<file path="src/rtl/ulpi_pkg.sv">
// Shared ULPI definitions: register addresses, bus widths and the
// register-access arbiter state encoding.
package ulpi_pkg;

   localparam int unsigned ULPI_ADDR_W = 6;
   localparam int unsigned ULPI_DATA_W = 8;

   // ULPI PHY register addresses used by the clients
   localparam logic [ULPI_ADDR_W-1:0] ULPI_FUNC_CTRL = 6'h04;
   localparam logic [ULPI_ADDR_W-1:0] ULPI_OTG_CTRL  = 6'h0A;
   localparam logic [ULPI_ADDR_W-1:0] ULPI_SCRATCH   = 6'h16;

   // Arbiter FSM encoding
   localparam int unsigned ST_W = 2;
   localparam logic [ST_W-1:0] ST_IDLE  = 2'd0;
   localparam logic [ST_W-1:0] ST_ISSUE = 2'd1;
   localparam logic [ST_W-1:0] ST_WAIT  = 2'd2;

endpackage

</file>
<file path="src/rtl/rr_arbiter.sv">
// Combinational round-robin picker: one-hot winner among the asserted
// requests, searching from ptr upward and wrapping at NUM_REQ.
//   req    in   NUM_REQ  request vector
//   ptr    in   PTR_W    highest-priority requester index
//   gnt_c  out  NUM_REQ  one-hot winner (all zero when no request)
module rr_arbiter #(
   parameter int unsigned NUM_REQ = 4,
   parameter int unsigned PTR_W   = $clog2(NUM_REQ)
) (
   input  logic [NUM_REQ-1:0] req,
   input  logic [PTR_W-1:0]   ptr,
   output logic [NUM_REQ-1:0] gnt_c
);

   localparam int unsigned SUM_W = PTR_W + 1;

   logic [SUM_W-1:0] idx;
   logic             found;

   // First requester at or after ptr, modulo NUM_REQ
   always_comb begin
      gnt_c = '0;
      found = 1'b0;
      idx   = '0;
      for (int i = 0; i < NUM_REQ; i++) begin
         idx = {1'b0, ptr} + SUM_W'(i);
         if (idx >= SUM_W'(NUM_REQ)) idx = idx - SUM_W'(NUM_REQ);
         if (!found && req[idx[PTR_W-1:0]]) begin
            gnt_c[idx[PTR_W-1:0]] = 1'b1;
            found                 = 1'b1;
         end
      end
   end

endmodule

</file>
<file path="src/rtl/ulpi_reg_arbiter.sv">
// Shares the ULPI PHY register-access port among NUM_REQ clients:
// round-robin grant, one transaction in flight, per-transaction timeout,
// per-client DONE/FAIL pulses.
//   CLK_60M, NRST_A_USB              clock, async active-low reset
//   REQ_VALID/RW/ADDR/WDATA          client requests (packed per client)
//   REQ_GRANT, RSP_DONE, RSP_FAIL    per-client one-cycle pulses
//   RSP_RDATA                        last successful read data
//   BUSY                             transaction in flight
//   REG_EN/RW/ADDR/DATA_I            to ULPI register port
//   REG_DATA_O/DONE/FAIL, READY      from ULPI
module ulpi_reg_arbiter
   import ulpi_pkg::*;
#(
   parameter int unsigned NUM_REQ     = 4,
   parameter int unsigned TIMEOUT_CYC = 255
) (
   input  logic                           CLK_60M,
   input  logic                           NRST_A_USB,
   input  logic [NUM_REQ-1:0]             REQ_VALID,
   input  logic [NUM_REQ-1:0]             REQ_RW,
   input  logic [ULPI_ADDR_W*NUM_REQ-1:0] REQ_ADDR,
   input  logic [ULPI_DATA_W*NUM_REQ-1:0] REQ_WDATA,
   output logic [NUM_REQ-1:0]             REQ_GRANT,
   output logic [NUM_REQ-1:0]             RSP_DONE,
   output logic [NUM_REQ-1:0]             RSP_FAIL,
   output logic [ULPI_DATA_W-1:0]         RSP_RDATA,
   output logic                           BUSY,
   output logic                           REG_EN,
   output logic                           REG_RW,
   output logic [ULPI_ADDR_W-1:0]         REG_ADDR,
   output logic [ULPI_DATA_W-1:0]         REG_DATA_I,
   input  logic [ULPI_DATA_W-1:0]         REG_DATA_O,
   input  logic                           REG_DONE,
   input  logic                           REG_FAIL,
   input  logic                           READY
);

   localparam int unsigned PTR_W = $clog2(NUM_REQ);
   localparam int unsigned TMR_W = $clog2(TIMEOUT_CYC + 1);

   logic [ST_W-1:0]        state, state_nxt;
   logic [PTR_W-1:0]       owner, owner_nxt;
   logic [PTR_W-1:0]       ptr, ptr_nxt;
   logic [TMR_W-1:0]       timer, timer_nxt;
   logic [NUM_REQ-1:0]     grant_nxt, done_nxt, fail_nxt;
   logic [ULPI_DATA_W-1:0] rdata_nxt, data_nxt;
   logic [ULPI_ADDR_W-1:0] addr_nxt;
   logic                   busy_nxt, en_nxt, rw_nxt;

   logic [NUM_REQ-1:0]     win_gnt;
   logic [PTR_W-1:0]       win_idx;
   logic                   win_rw;
   logic [ULPI_ADDR_W-1:0] win_addr;
   logic [ULPI_DATA_W-1:0] win_data;

   rr_arbiter #(
      .NUM_REQ (NUM_REQ),
      .PTR_W   (PTR_W)
   ) u_rr (
      .req   (REQ_VALID),
      .ptr   (ptr),
      .gnt_c (win_gnt)
   );

   // Winner index and its request fields
   always_comb begin
      win_idx  = '0;
      win_rw   = 1'b0;
      win_addr = '0;
      win_data = '0;
      for (int i = 0; i < NUM_REQ; i++) begin
         if (win_gnt[i]) begin
            win_idx  = PTR_W'(i);
            win_rw   = REQ_RW[i];
            win_addr = REQ_ADDR[i*ULPI_ADDR_W +: ULPI_ADDR_W];
            win_data = REQ_WDATA[i*ULPI_DATA_W +: ULPI_DATA_W];
         end
      end
   end

   // State and registered outputs
   always_ff @(posedge CLK_60M or negedge NRST_A_USB) begin
      if (!NRST_A_USB) begin
         state      <= ST_IDLE;
         owner      <= '0;
         ptr        <= '0;
         timer      <= '0;
         REQ_GRANT  <= '0;
         RSP_DONE   <= '0;
         RSP_FAIL   <= '0;
         RSP_RDATA  <= '0;
         BUSY       <= 1'b0;
         REG_EN     <= 1'b0;
         REG_RW     <= 1'b0;
         REG_ADDR   <= '0;
         REG_DATA_I <= '0;
      end else begin
         state      <= state_nxt;
         owner      <= owner_nxt;
         ptr        <= ptr_nxt;
         timer      <= timer_nxt;
         REQ_GRANT  <= grant_nxt;
         RSP_DONE   <= done_nxt;
         RSP_FAIL   <= fail_nxt;
         RSP_RDATA  <= rdata_nxt;
         BUSY       <= busy_nxt;
         REG_EN     <= en_nxt;
         REG_RW     <= rw_nxt;
         REG_ADDR   <= addr_nxt;
         REG_DATA_I <= data_nxt;
      end
   end

   // Next state and next output values
   always_comb begin
      state_nxt = state;
      owner_nxt = owner;
      ptr_nxt   = ptr;
      timer_nxt = timer;
      grant_nxt = '0;
      done_nxt  = '0;
      fail_nxt  = '0;
      rdata_nxt = RSP_RDATA;
      en_nxt    = 1'b0;
      rw_nxt    = REG_RW;
      addr_nxt  = REG_ADDR;
      data_nxt  = REG_DATA_I;

      case (state)
         ST_IDLE: begin
            if (READY && (|REQ_VALID)) begin
               state_nxt = ST_ISSUE;
               owner_nxt = win_idx;
               ptr_nxt   = (win_idx == PTR_W'(NUM_REQ - 1)) ? '0 : PTR_W'(win_idx + 1'b1);
               timer_nxt = '0;
               grant_nxt = win_gnt;
               en_nxt    = 1'b1;
               rw_nxt    = win_rw;
               addr_nxt  = win_addr;
               data_nxt  = win_data;
            end
         end

         ST_ISSUE: begin
            if (!READY) begin
               fail_nxt[owner] = 1'b1;
               state_nxt       = ST_IDLE;
            end else begin
               state_nxt = ST_WAIT;
               timer_nxt = '0;
            end
         end

         ST_WAIT: begin
            // DONE takes priority over FAIL, link loss and timeout
            if (REG_DONE) begin
               done_nxt[owner] = 1'b1;
               if (!REG_RW) rdata_nxt = REG_DATA_O;
               state_nxt = ST_IDLE;
            end else if (REG_FAIL || !READY || (timer == TMR_W'(TIMEOUT_CYC - 1))) begin
               fail_nxt[owner] = 1'b1;
               state_nxt       = ST_IDLE;
            end else if (timer != {TMR_W{1'b1}}) begin
               timer_nxt = timer + 1'b1;
            end
         end

         default: state_nxt = ST_IDLE;
      endcase

      busy_nxt = (state_nxt != ST_IDLE);
   end

endmodule

</file>
<file path="config.mk">
export PLATFORM = ihp-sg13g2
export DESIGN_NAME = ulpi_reg_arbiter
export DESIGN_NICKNAME = d
export VERILOG_FILES = /design/src/rtl/ulpi_pkg.sv /design/src/rtl/rr_arbiter.sv /design/src/rtl/ulpi_reg_arbiter.sv
export SDC_FILE = /design/constraint.sdc
export NUM_CORES = 1
export LEC_CHECK = 0
export CAP_MARGIN = 10
export CORE_ASPECT_RATIO = 1.1
export CORE_MARGIN = 20
export CORE_UTILIZATION = 30
export DETAILED_ROUTE_END_ITERATION = 12
export DONT_BUFFER_PORTS = 1
export HOLD_SLACK_MARGIN = 0.15
export SYNTH_ARGS = -nofsm -noshare
export SYNTH_HDL_FRONTEND = slang
export SYNTH_HIERARCHICAL = 1
export SYNTH_SLANG_ARGS = --single-unit
</file>
<file path="constraint.sdc">
create_clock -name CLK_60M -period 1.6 [get_ports CLK_60M]
set_input_delay 0.32 -clock CLK_60M [delete_from_list [all_inputs] [get_ports CLK_60M]]
set_output_delay 0.32 -clock CLK_60M [all_outputs]
set_load 0.03 [all_outputs]
</file>
<file path="ihp-sg13g2_excerpts/config.mk">
# From ihp-sg13g2/config.mk (excerpt)
# A value set with ?= is a default, which the design's own settings replace.
export DONT_USE_CELLS += \
sg13g2_lgcp_1 \
sg13g2_sighold \
sg13g2_slgcp_1 \
sg13g2_dfrbp_2
export IO_PLACER_V ?= Metal2
export IO_PLACER_H ?= Metal3
export CORE_MARGIN ?= 17.5
export PLACE_DENSITY ?= 0.65
export MIN_ROUTING_LAYER    ?= Metal2
export MAX_ROUTING_LAYER    ?= Metal5
</file>
<file path="ihp-sg13g2_excerpts/tech.lef">
# From ihp-sg13g2/lef/sg13g2_tech.lef (excerpt)
LAYER Metal1
  TYPE ROUTING ;
  DIRECTION HORIZONTAL ;
  PITCH 0.42 ;
  WIDTH 0.16 ;
END Metal1
LAYER Metal2
  TYPE ROUTING ;
  DIRECTION VERTICAL ;
  PITCH 0.48 ;
  WIDTH 0.20 ;
END Metal2
LAYER Metal3
  TYPE ROUTING ;
  DIRECTION HORIZONTAL ;
  PITCH 0.42 ;
  WIDTH 0.20 ;
END Metal3
LAYER Metal4
  TYPE ROUTING ;
  DIRECTION VERTICAL ;
  PITCH 0.48 ;
  WIDTH 0.20 ;
END Metal4
LAYER Metal5
  TYPE ROUTING ;
  DIRECTION HORIZONTAL ;
  PITCH 0.42 ;
  WIDTH 0.20 ;
END Metal5
# From ihp-sg13g2/lef/sg13g2_stdcell.lef (excerpt)
SITE CoreSite
  CLASS CORE ;
  SIZE 0.48 BY 3.78 ;
END CoreSite
</file>
<file path="ihp-sg13g2_excerpts/setRC.tcl">
# From ihp-sg13g2/setRC.tcl (excerpt)
# Resistance in kohm and capacitance in pF, per um of wire. Final timing uses extracted values instead.
set_layer_rc -layer Metal2 -resistance 2.53519E-03 -capacitance 1.69121E-04
set_layer_rc -layer Metal3 -resistance 1.54329E-03 -capacitance 1.82832E-04
set_layer_rc -layer Metal4 -resistance 6.31424E-04 -capacitance 1.66454E-04
set_layer_rc -layer Metal5 -resistance 6.84051E-04 -capacitance 8.57431E-05
set_wire_rc -signal -resistance 2.07259E-03 -capacitance 1.73072E-04
set_wire_rc -clock -resistance 2.48603E-03 -capacitance 1.44812E-04
</file>
<file path="ihp-sg13g2_excerpts/cells.lib">
/* Parts of the Liberty data used for synthesis and timing (excerpt, values as in the source).
   Cells: for some kinds of gate, the type with the most total area after synthesis of run 1. It
   also covers part of the worst setup path after layout of run 1. Some of that path's arcs have
   their delay table, with only the index points near the path's slews and loads. Where several
   tables fit an arc's edges, the slowest sets its delay; tables that set no delay on this path are
   left out. Other cells, attributes and tables are omitted. */
/* ihp-sg13g2/lib/sg13g2_stdcell_typ_1p20V_25C.lib */
library (sg13g2_stdcell_typ_1p20V_25C) {
  delay_model : table_lookup;
  capacitive_load_unit (1,pf);
  leakage_power_unit : "1pW";
  time_unit : "1ns";
  voltage_unit : "1V";
  input_threshold_pct_fall : 50;
  input_threshold_pct_rise : 50;
  nom_temperature : 25;
  nom_voltage : 1.2;
  output_threshold_pct_fall : 50;
  output_threshold_pct_rise : 50;
  slew_lower_threshold_pct_fall : 20;
  slew_lower_threshold_pct_rise : 20;
  slew_upper_threshold_pct_fall : 80;
  slew_upper_threshold_pct_rise : 80;
  operating_conditions (sg13g2_stdcell_typ_1p20V_25C) {
    process : 1;
    temperature : 25;
    voltage : 1.2;
  }
  lu_table_template (TIMING_DELAY_7x7ds1) {
    variable_1 : input_net_transition;
    variable_2 : total_output_net_capacitance;
  }
  cell (sg13g2_a21oi_1) {
    area : 9.072;
    cell_leakage_power : 114.477;
    pin (Y) {
      direction : "output";
      function : "!((A1*A2)+B1)";
    }
    pin (A1) {
      direction : "input";
      capacitance : 0.00301392;
    }
    pin (A2) {
      direction : "input";
      capacitance : 0.00304949;
    }
    pin (B1) {
      direction : "input";
      capacitance : 0.00287829;
    }
  }
  cell (sg13g2_a221oi_1) {
    area : 14.5152;
    pin (Y) {
      direction : "output";
      function : "!((A1*A2)+(B1*B2)+C1)";
      timing () {
        related_pin : "B1";
        timing_sense : negative_unate;
        timing_type : combinational;
        when : "(A1 * !A2 * B2 * !C1)";
        cell_fall (TIMING_DELAY_7x7ds1) {
          index_1 ("0.0966, 0.174");
          index_2 ("0.001, 0.0234, 0.039");
          values ( \
            "0.0772352, 0.182867, 0.247744", \
            "0.0973099, 0.22022, 0.288454" \
          );
        }
      }
    }
    pin (A1) {
      direction : "input";
      capacitance : 0.00296655;
    }
    pin (A2) {
      direction : "input";
      capacitance : 0.00300247;
    }
    pin (B1) {
      direction : "input";
      capacitance : 0.00292453;
    }
    pin (B2) {
      direction : "input";
      capacitance : 0.00302059;
    }
    pin (C1) {
      direction : "input";
      capacitance : 0.0028559;
    }
  }
  cell (sg13g2_buf_1) {
    area : 7.2576;
    pin (X) {
      direction : "output";
      function : "A";
      timing () {
        related_pin : "A";
        timing_sense : positive_unate;
        timing_type : combinational;
        cell_rise (TIMING_DELAY_7x7ds1) {
          index_1 ("0.0186, 0.0966, 0.174");
          index_2 ("0.0234, 0.039");
          values ( \
            "0.115315, 0.158891", \
            "0.149228, 0.192875", \
            "0.170779, 0.214343" \
          );
        }
      }
    }
    pin (A) {
      direction : "input";
      capacitance : 0.00226339;
    }
  }
  cell (sg13g2_dfrbpq_1) {
    area : 48.9888;
    cell_leakage_power : 510.516;
    pin (Q) {
      direction : "output";
      function : "IQ";
      timing () {
        related_pin : "CLK";
        timing_sense : non_unate;
        timing_type : rising_edge;
        cell_fall (TIMING_DELAY_7x7ds1) {
          index_1 ("0.0186, 0.0966");
          index_2 ("0.0234, 0.039, 0.0648");
          values ( \
            "0.209118, 0.243731, 0.300859", \
            "0.246853, 0.281603, 0.338701" \
          );
        }
      }
    }
    pin (CLK) {
      direction : "input";
      capacitance : 0.00276968;
    }
    pin (D) {
      direction : "input";
      capacitance : 0.00141962;
    }
    pin (RESET_B) {
      direction : "input";
      capacitance : 0.00508666;
    }
    ff (IQ,IQN) {
      clear : "RESET_B'";
      clocked_on : "CLK";
      next_state : "D";
    }
  }
  cell (sg13g2_inv_2) {
    area : 7.2576;
    pin (Y) {
      direction : "output";
      function : "!(A)";
      timing () {
        related_pin : "A";
        timing_sense : negative_unate;
        timing_type : combinational;
        cell_rise (TIMING_DELAY_7x7ds1) {
          index_1 ("0.0966, 0.174");
          index_2 ("0.001, 0.0468");
          values ( \
            "0.0336635, 0.126716", \
            "0.0413265, 0.160105" \
          );
        }
      }
    }
    pin (A) {
      direction : "input";
      capacitance : 0.00567488;
    }
  }
  cell (sg13g2_nor2_1) {
    area : 7.2576;
    cell_leakage_power : 82.9235;
    pin (Y) {
      direction : "output";
      function : "!(A+B)";
    }
    pin (A) {
      direction : "input";
      capacitance : 0.00304068;
    }
    pin (B) {
      direction : "input";
      capacitance : 0.00291906;
    }
  }
  cell (sg13g2_nor2b_2) {
    area : 12.7008;
    pin (Y) {
      direction : "output";
      function : "!(A+!B_N)";
      timing () {
        related_pin : "B_N";
        timing_sense : positive_unate;
        timing_type : combinational;
        cell_rise (TIMING_DELAY_7x7ds1) {
          index_1 ("0.0966, 0.174, 0.3294");
          index_2 ("0.001, 0.0468, 0.078");
          values ( \
            "0.116584, 0.252127, 0.34221", \
            "0.14183, 0.278166, 0.368214", \
            "0.178896, 0.316831, 0.406917" \
          );
        }
      }
    }
    pin (A) {
      direction : "input";
      capacitance : 0.00567165;
    }
    pin (B_N) {
      direction : "input";
      capacitance : 0.00268047;
    }
  }
}
</file>
Cells and area after synthesis of run 1, for the excerpt's cell types

Instances and area:

| cell                          | count | area (µm²) |
|---|---|---|
| dfrbpq_1                      | 50    | 2,449.4 |
| a21oi_1                       | 45    | 408.2 |
| nor2_1                        | 38    | 275.8 |
| a221oi_1                      | 17    | 246.8 |
| buf_1                         | 13    | 94.3 |
| inv_2                         | 2     | 14.5 |
| nor2b_2                       | 1     | 12.7 |
| types not in the excerpt (22) | 102   | 1,034.1 |
| total                         | 268   | 4,535.9 |

Slew, load and delay along the final worst setup path of run 1

Extracted parasitics: loads include the wires, and delays are computed at the effective capacitance, not at the whole load.

Path kind: register to register
Launch clock arrival: 0.2350 ns

Arcs:

| cell     | arc    | edges      | input wire delay (ns) | input slew (ns) | output load (pF) | arc delay (ns) |
|---|---|---|---|---|---|---|
| dfrbpq_1 | CLK->Q | rise->fall | 0.0000                | 0.0515          | 0.0393           | 0.2600 |
| inv_2    | A->Y   | fall->rise | 0.0006                | 0.1255          | 0.0126           | 0.0626 |
| a21oi_1  | A1->Y  | rise->fall | 0.0001                | 0.0495          | 0.0044           | 0.0664 |
| a221oi_1 | B2->Y  | fall->rise | 0.0000                | 0.0501          | 0.0073           | 0.1751 |
| nor2b_2  | B_N->Y | rise->rise | 0.0000                | 0.1560          | 0.0160           | 0.1803 |
| buf_1    | A->X   | rise->rise | 0.0004                | 0.0893          | 0.0361           | 0.1809 |
| a221oi_1 | B1->Y  | rise->fall | 0.0010                | 0.1526          | 0.0044           | 0.1097 |
| nor3_1   | C->Y   | fall->rise | 0.0000                | 0.0957          | 0.0074           | 0.1378 |
| a21oi_1  | B1->Y  | rise->fall | 0.0001                | 0.1341          | 0.0036           | 0.0600 |
| a21oi_1  | A2->Y  | fall->rise | 0.0000                | 0.0571          | 0.0023           | 0.0764 |

Arrival time: 1.5466 ns
Data required time: 1.7152 ns
Path slack: 0.1686 ns

==> results.toml, run 1 <==
[status]
status = "finished, final reports clean"

[global_routing]
track_usage = 0.0540
grt_overflow = 0
antenna_found_initial = 0
grt_pass1_vias = 2054
grt_max_degree = 51
grt_first_pass_wirelength_um = 15400

[sta]
worst-slew-pin-transition_ns = 0.393
rsz0062_at_grt = "no"
fin_crit_ns = 1.43
post-route-period-util = 0.895
finalHoldViolCount = 0
skew_ns = 0.00693
worst_hold_slack_ns = 0.181
finalSetupViolCount = 0
relSlewSlack = 0.843
fin_setup_tns_ns = 0
drv_slew = 0
clock.fmax_mhz = 699
drv_fanout = 0

[clocking]
clk-insertion-delay-late_ns = 0.24
clk_path_buf_depth = 2
cts.sinks = 50
cts_setup_buffers = 0
cts_made_buffers = 9
cts_htree_levels = 3
cts-root-buf = "buf_4"
cts_hold_buffers = 0
cts_tree = "done"
clk_pin_slew_ns = 0.05

[synthesis]
yosysWarnings = 4
yosys-top-cells-count = "50 x dfrbpq_1, 45 x a21oi_1, 38 x nor2_1"
synth-seq-cells = 50
synth_top_area_frac = 0.540
synth.net_count = 345
syn_inst = 268
syn_area_sq_um = 4540
ys.flop_type = "dfrbpq_1"
yosysMostFrequentCell = "dfrbpq_1"
netlist_top_cells_area = "dfrbpq_1 54%, a21oi_1 9.0%, nor2_1 6.1%, a221oi_1 5.4%, mux2_1 4.4%"
ys_seq_area_frac = 0.540
yosysTopAreaCell = "dfrbpq_1"
avgSynthCellArea_sq_um = 16.9
yosysUniqueCellTypes = 29

[placement]
dpl-instance-area_sq_um = 4630
dp_hpwl_um = 8290
placed_cells = 281
gp_congestion = 0.599
io_buffer_count = 0

[setup_path]
ff2ff_setup_slack_ns = 0.17
max_stage_delay_ns = 0.26
cp_num_cells = 9
cp-end-kind = "flip-flop"
worstPathRequired_ns = 1.72
slowest_stage = "dfrbpq_1"
worst-r2r-cell-count = 9
startpoint_type = "flip-flop"
cp_common_cell = "a21oi_1"
crit_family = "compound AO/OA/AOI/OAI gates"
cp_data_arrival_time_ns = 1.55
crit_buf_inv = 2
critPathKind = "reg2reg"
path_cells = "inv_2 -> a21oi_1 -> a221oi_1 -> nor2b_2 -> buf_1 -> a221oi_1 -> nor3_1 -> a21oi_1 -> a21oi_1"
worstPathMaxFanout = 8

[route]
drt_pass1_iterations = 4
vias = 2037
first_iter_violations = 131
routed_wl_um = 10600
postRouteAntennaNets = 0
wl_per_cell_um = 35.7
avgViaCountPerCell = 6.88
drc_errors = 0

[power]
switching_power_w = 0.00109
internal_power_w = 0.00262
p_clk_frac = 0.137
switching_share = 0.293
ir_worst_vdd_uv = 4770
p_seq_frac = 0.688
powerDensity_nw_per_um2 = 774
power.share.combinational = 0.175
p_leak_nw = 623

[final_layout]
final_core_util = 0.330
seq_area_sq_um = 2450
nNetsFinal = 369
fin_cells = 296
multi_input_area_sq_um = 1880
final.fill_count = 975
stdcell_area_sq_um = 4800
syn_to_final_growth_pct = 5.72
drive_gt1_frac = 0.0743
num_antenna_cells = 0

[floorplanning]
ioPinCount = 114
num_rows = 33
die_w_um = 157
die_area_sq_um = 26600
core_area_sq_um = 14500
start_util = 0.312
die_h_um = 169
nWellTaps = 0

[hold_path]
hold_class = "in2async"

[job]
cap_violations = 0
[path summary, 6_finish.rpt]
kind,from,end
min,NRST_A_USB,REG_ADDR[1]
min in group CLK_60M,REG_DATA_O[1],RSP_RDATA[1]
min reg2reg,timer[4],timer[4]
max,ptr[1],REG_ADDR[3]
max reg2reg,ptr[1],REG_ADDR[3]
max in group asynchronous,NRST_A_USB,RSP_DONE[2]
[timing repair]
item / in CTS / in global routing
resized for setup: 0 / 1
setup endpoints to repair: 0 / 4
hold endpoints to repair: 0 / 0
[per-layer routing]
metal	wire, um	GRT usage
Metal5	1	0
Metal4	100	0
Metal3	5120	0.0913
Metal2	5340	0.128
[state kept, by name, summed over array words and instances, names as in the netlist]
name / cells
owner: 2
state: 2
REG_ADDR: 6
REG_DATA_I: 8
timer: 8
BUSY: 1
RSP_RDATA: 8
ptr: 2
RSP_DONE: 4
REQ_GRANT: 4
REG_RW: 1
RSP_FAIL: 4
[worst reg2reg max path, delay by kind of cell, from the launching register on]
family | cells | stage delay [ns]
AND/OR/NAND/NOR | 2 | 0.32
flip-flops | 1 | 0.26
AO/OA/AOI/OAI | 5 | 0.50
buffers and inverters | 2 | 0.24
[per-stage QoR]
step	total power [W]	worst slack, ns
2_1_floorplan	0.00300	0.225
3_3_place_gp	0.00321	0.129
3_5_place_dp	0.00323	0.0805
4_1_cts	0.00375	0.123
5_1_grt	0.00391	0.0588
6_report	0.00371	0.169
[cells in the final DEF, fill, tap and decap left out, drive strengths merged]
master	count
dfrbpq	50
a21oi	45
nor2	40
buf	37
nor3	21
inv	21
a221oi	17
o21ai	14
mux2	11
nand2	8
nand2b	6
and2	5
nor2b	4
and3	3
a21o	3
a22oi	3
nand3	2
nor4	2
and4	2
nand4	1
or2	1
[logic make-up (layout without fill, tap and decap cells)]
logic type / after synthesis / after routing / synth area share
muxes: 11 / 11 / 0.0440
AOI/OAI and AO/OA: 82 / 82 / 0.188
buffers and inverters: 30 / 58 / 0.0460
DFF: 50 / 50 / 0.540
and+or+nand+nor: 95 / 95 / 0.182
[power groups by stage]
stage,clock [W],sequential (W),combinational (W)
floorplan,0,0.00251,0.000494
global placement,0,0.00259,0.000618
detailed placement,0,0.00259,0.000643
CTS,0.000540,0.00257,0.000643
global route,0.000589,0.00259,0.000727
finish,0.000510,0.00255,0.000649
[area by class of cell]
cell class / count / area share
Clock inverter: 6 / 0.00681
Inverter: 15 / 0.0189
Multi-Input combinational cell: 188 / 0.392
Sequential cell: 50 / 0.511
Timing Repair Buffer: 28 / 0.0439
Clock buffer: 9 / 0.0272
No activity file was read; power rests on OpenSTA's default activity.
==> run 2: changes to the inputs <==
Settings changed: ABC_AREA set to 1.
==> results.toml, run 2 <==
[route]
vias = 2485
routed_wl_um = 11800
postRouteAntennaNets = 0
wl_per_cell_um = 29.3
avgViaCountPerCell = 6.15
drt_pass1_iterations = 4
first_iter_violations = 209
drc_errors = 0

[sta]
rsz0062_at_grt = "yes"
relSlewSlack = 0.901
fin_crit_ns = 1.61
finalSetupViolCount = 2
fin_ws_ns = -0.0145
worst-slew-pin-transition_ns = 0.248
finalHoldViolCount = 0
post-route-period-util = 1.01
worst_hold_slack_ns = 0.188
skew_ns = 0.00632
clock.fmax_mhz = 619
drv_slew = 0
drv_fanout = 0

[final_layout]
num_antenna_cells = 0
layout_commonest_cell = "nand2_1"
drive_gt1_frac = 0.166
fin_cells = 404
largestRegisters = "REG_DATA_I x8, RSP_RDATA x8, timer x8"
nNetsFinal = 477
final_core_util = 0.343
syn_to_final_growth_pct = 9.79
final_cell_mix = "66 x nand2_1, 53 x nand3_1, 48 x dfrbpq_1, 36 x inv_1, 29 x nor2_1"

[power]
powerDensity_nw_per_um2 = 898
p_leak_nw = 692
ir_worst_vdd_uv = 7030
total_power_w = 0.00504

[clocking]
cts_htree_levels = 3
cts.sinks = 50
cts_tree = "done"
clk_path_buf_depth = 2
cts_made_buffers = 9
cts-root-buf = "buf_4"
cts_hold_buffers = 0
clk_pin_slew_ns = 0.05
clk-insertion-delay-late_ns = 0.23

[synthesis]
yosysMostFrequentCell = "nand2_1"
yosysWarnings = 4
syn_area_sq_um = 5110
yosys-top-cells-count = "69 x nand2_1, 53 x nand3_1, 50 x dfrbpq_1"
synth.net_count = 432
avgSynthCellArea_sq_um = 14.4
synth_comb_area_leader = "simple AND/OR/NAND/NOR gates"
synthXorXnorAreaFrac = 0
synth-seq-cells = 50
ys.flop_type = "dfrbpq_1"
yosysUniqueCellTypes = 26
netlist_top_cells_area = "dfrbpq_1 48%, nand2_1 9.8%, nand3_1 9.4%, nor2_1 4.5%, nand2_2 3.4%"
synthSimpleGateAreaFrac = 0.344
synth_top_area_frac = 0.479
synth_compound_area_frac = 0.0809
syn_inst = 355
yosysTopAreaCell = "dfrbpq_1"
synthMuxAreaShare = 0.0284
ys_seq_area_frac = 0.479

[global_routing]
grt_max_degree = 51
grt_first_pass_wirelength_um = 17100
grt_overflow = 0
grt_pass1_vias = 2455
antenna_found_initial = 0
track_usage = 0.0535

[placement]
dp_hpwl_um = 9540
io_buffer_count = 0
placed_cells = 380
gp_congestion = 0.600

[setup_path]
r2r_end = "REG_ADDR[1]"
cp_data_arrival_time_ns = 1.72
ff2ff_setup_slack_ns = -0.01
worstReg2RegStart = "ptr[0]"
worst-r2r-cell-count = 17
critPathKind = "reg2reg"
cp-end-kind = "flip-flop"
worstPathRequired_ns = 1.71
startpoint_type = "flip-flop"
worstPathMaxFanout = 8
crit_start = "ptr[0]"
crit_end = "REG_ADDR[1]"

[status]
status = "complete, but fails checks"
violations = "negative setup slack"

[floorplanning]
num_rows = 35
die_area_sq_um = 29100
ioPinCount = 114
die_w_um = 164
nWellTaps = 0
start_util = 0.312
die_h_um = 177
core_area_sq_um = 16400

[job]
cap_violations = 0

[hold_path]
hold_class = "in2async"
[run 2: cell types whose count changed after synthesis, moves of 4 or more]
cell | previous run | this run
nor2_2 | 2 | 8
a21oi_1 | 45 | 17
nand2_2 | 0 | 16
nand3_1 | 2 | 53
nand2_1 | 8 | 69
a22oi_1 | 3 | 8
inv_1 | 12 | 30
nor2_1 | 38 | 32
buf_1 | 13 | 2
nand2b_1 | 6 | 10
nor2b_1 | 3 | 9
and2_1 | 5 | 1
a221oi_1 | 17 | 1
nor3_1 | 21 | 7
[run 2: layer usage]
layer	wire length, um	vias up	global-route usage
Metal1	-	1297	-
Metal2	5960	1127	0.124
Metal5	0	-	0
Metal3	5620	61	0.0928
Metal4	246	0	0
[run 2: kinds of logic (layout without fill, tap and decap cells)]
family          count (synthesis)  in the layout
simple gates                  208            208
compound gates                 43             43
buf+inv                        46             95
flops                          50             50
mux                             8              8
[run 2: layout make-up]
type | count | area, sq um
inverter | 35 | 207
multi-input combinational | 259 | 2350
timing repair buffer | 45 | 445
clock buffer | 9 | 131
sequential | 50 | 2450
clock inverter | 6 | 32.7
fill | 1100 | 10800
[run 2: worst min path at each step]
stage / startpoint / end
global placement: timer[5] / timer[5]
global route: REQ_ADDR[23] / REG_ADDR[5]
finish: NRST_A_USB / REQ_GRANT[0]
floorplan: owner[0] / RSP_DONE[1]
detailed placement: owner[0] / RSP_DONE[1]
CTS: REQ_WDATA[29] / REG_DATA_I[5]
[run 2: power by group]
group / total, W / switching, W / internal [W]
combinational: 0.00183 / 0.000998 / 0.000831
sequential: 0.00273 / 0.000493 / 0.00223
clock: 0.000487 / 0.000268 / 0.000219
[run 2: stage by stage]
| stage | worst slack [ns] | instance area, sq um | TNS (ns) |
|---|---|---|---|
| 6_report | -0.0145 | 5610 | -0.0233 |
| 5_1_grt | -0.167 | 5610 | -2.13 |
| 4_1_cts | 0.00582 | 5470 | 0 |
| 3_5_place_dp | -0.0567 | 5300 | -0.520 |
| 3_3_place_gp | 0.0235 | 5300 | 0 |
| 2_1_floorplan | 0.118 | 5110 | 0 |
[run 2: what timing repair did]
action,CTS,global route
pin swaps,1,15
gates resized for setup,3,19
cloned,0,0
endpoints found under the hold margin,0,0
endpoints found under the setup margin,15,18
setup buffers,1,8
[run 2: critical path, stage by stage, from the launching register on]
cell	delay (ns)
dfrbpq_2	0.22
buf_8	0.09
nand2_2	0.07
inv_2	0.05
nor2_2	0.04
nand2_2	0.04
nand2_2	0.06
nor2_2	0.11
buf_2	0.11
nand3_1	0.08
nand3_1	0.07
inv_1	0.05
nor2_2	0.13
buf_8	0.12
nand3_1	0.07
nand3_1	0.07
o21ai_1	0.07
a21oi_1	0.06
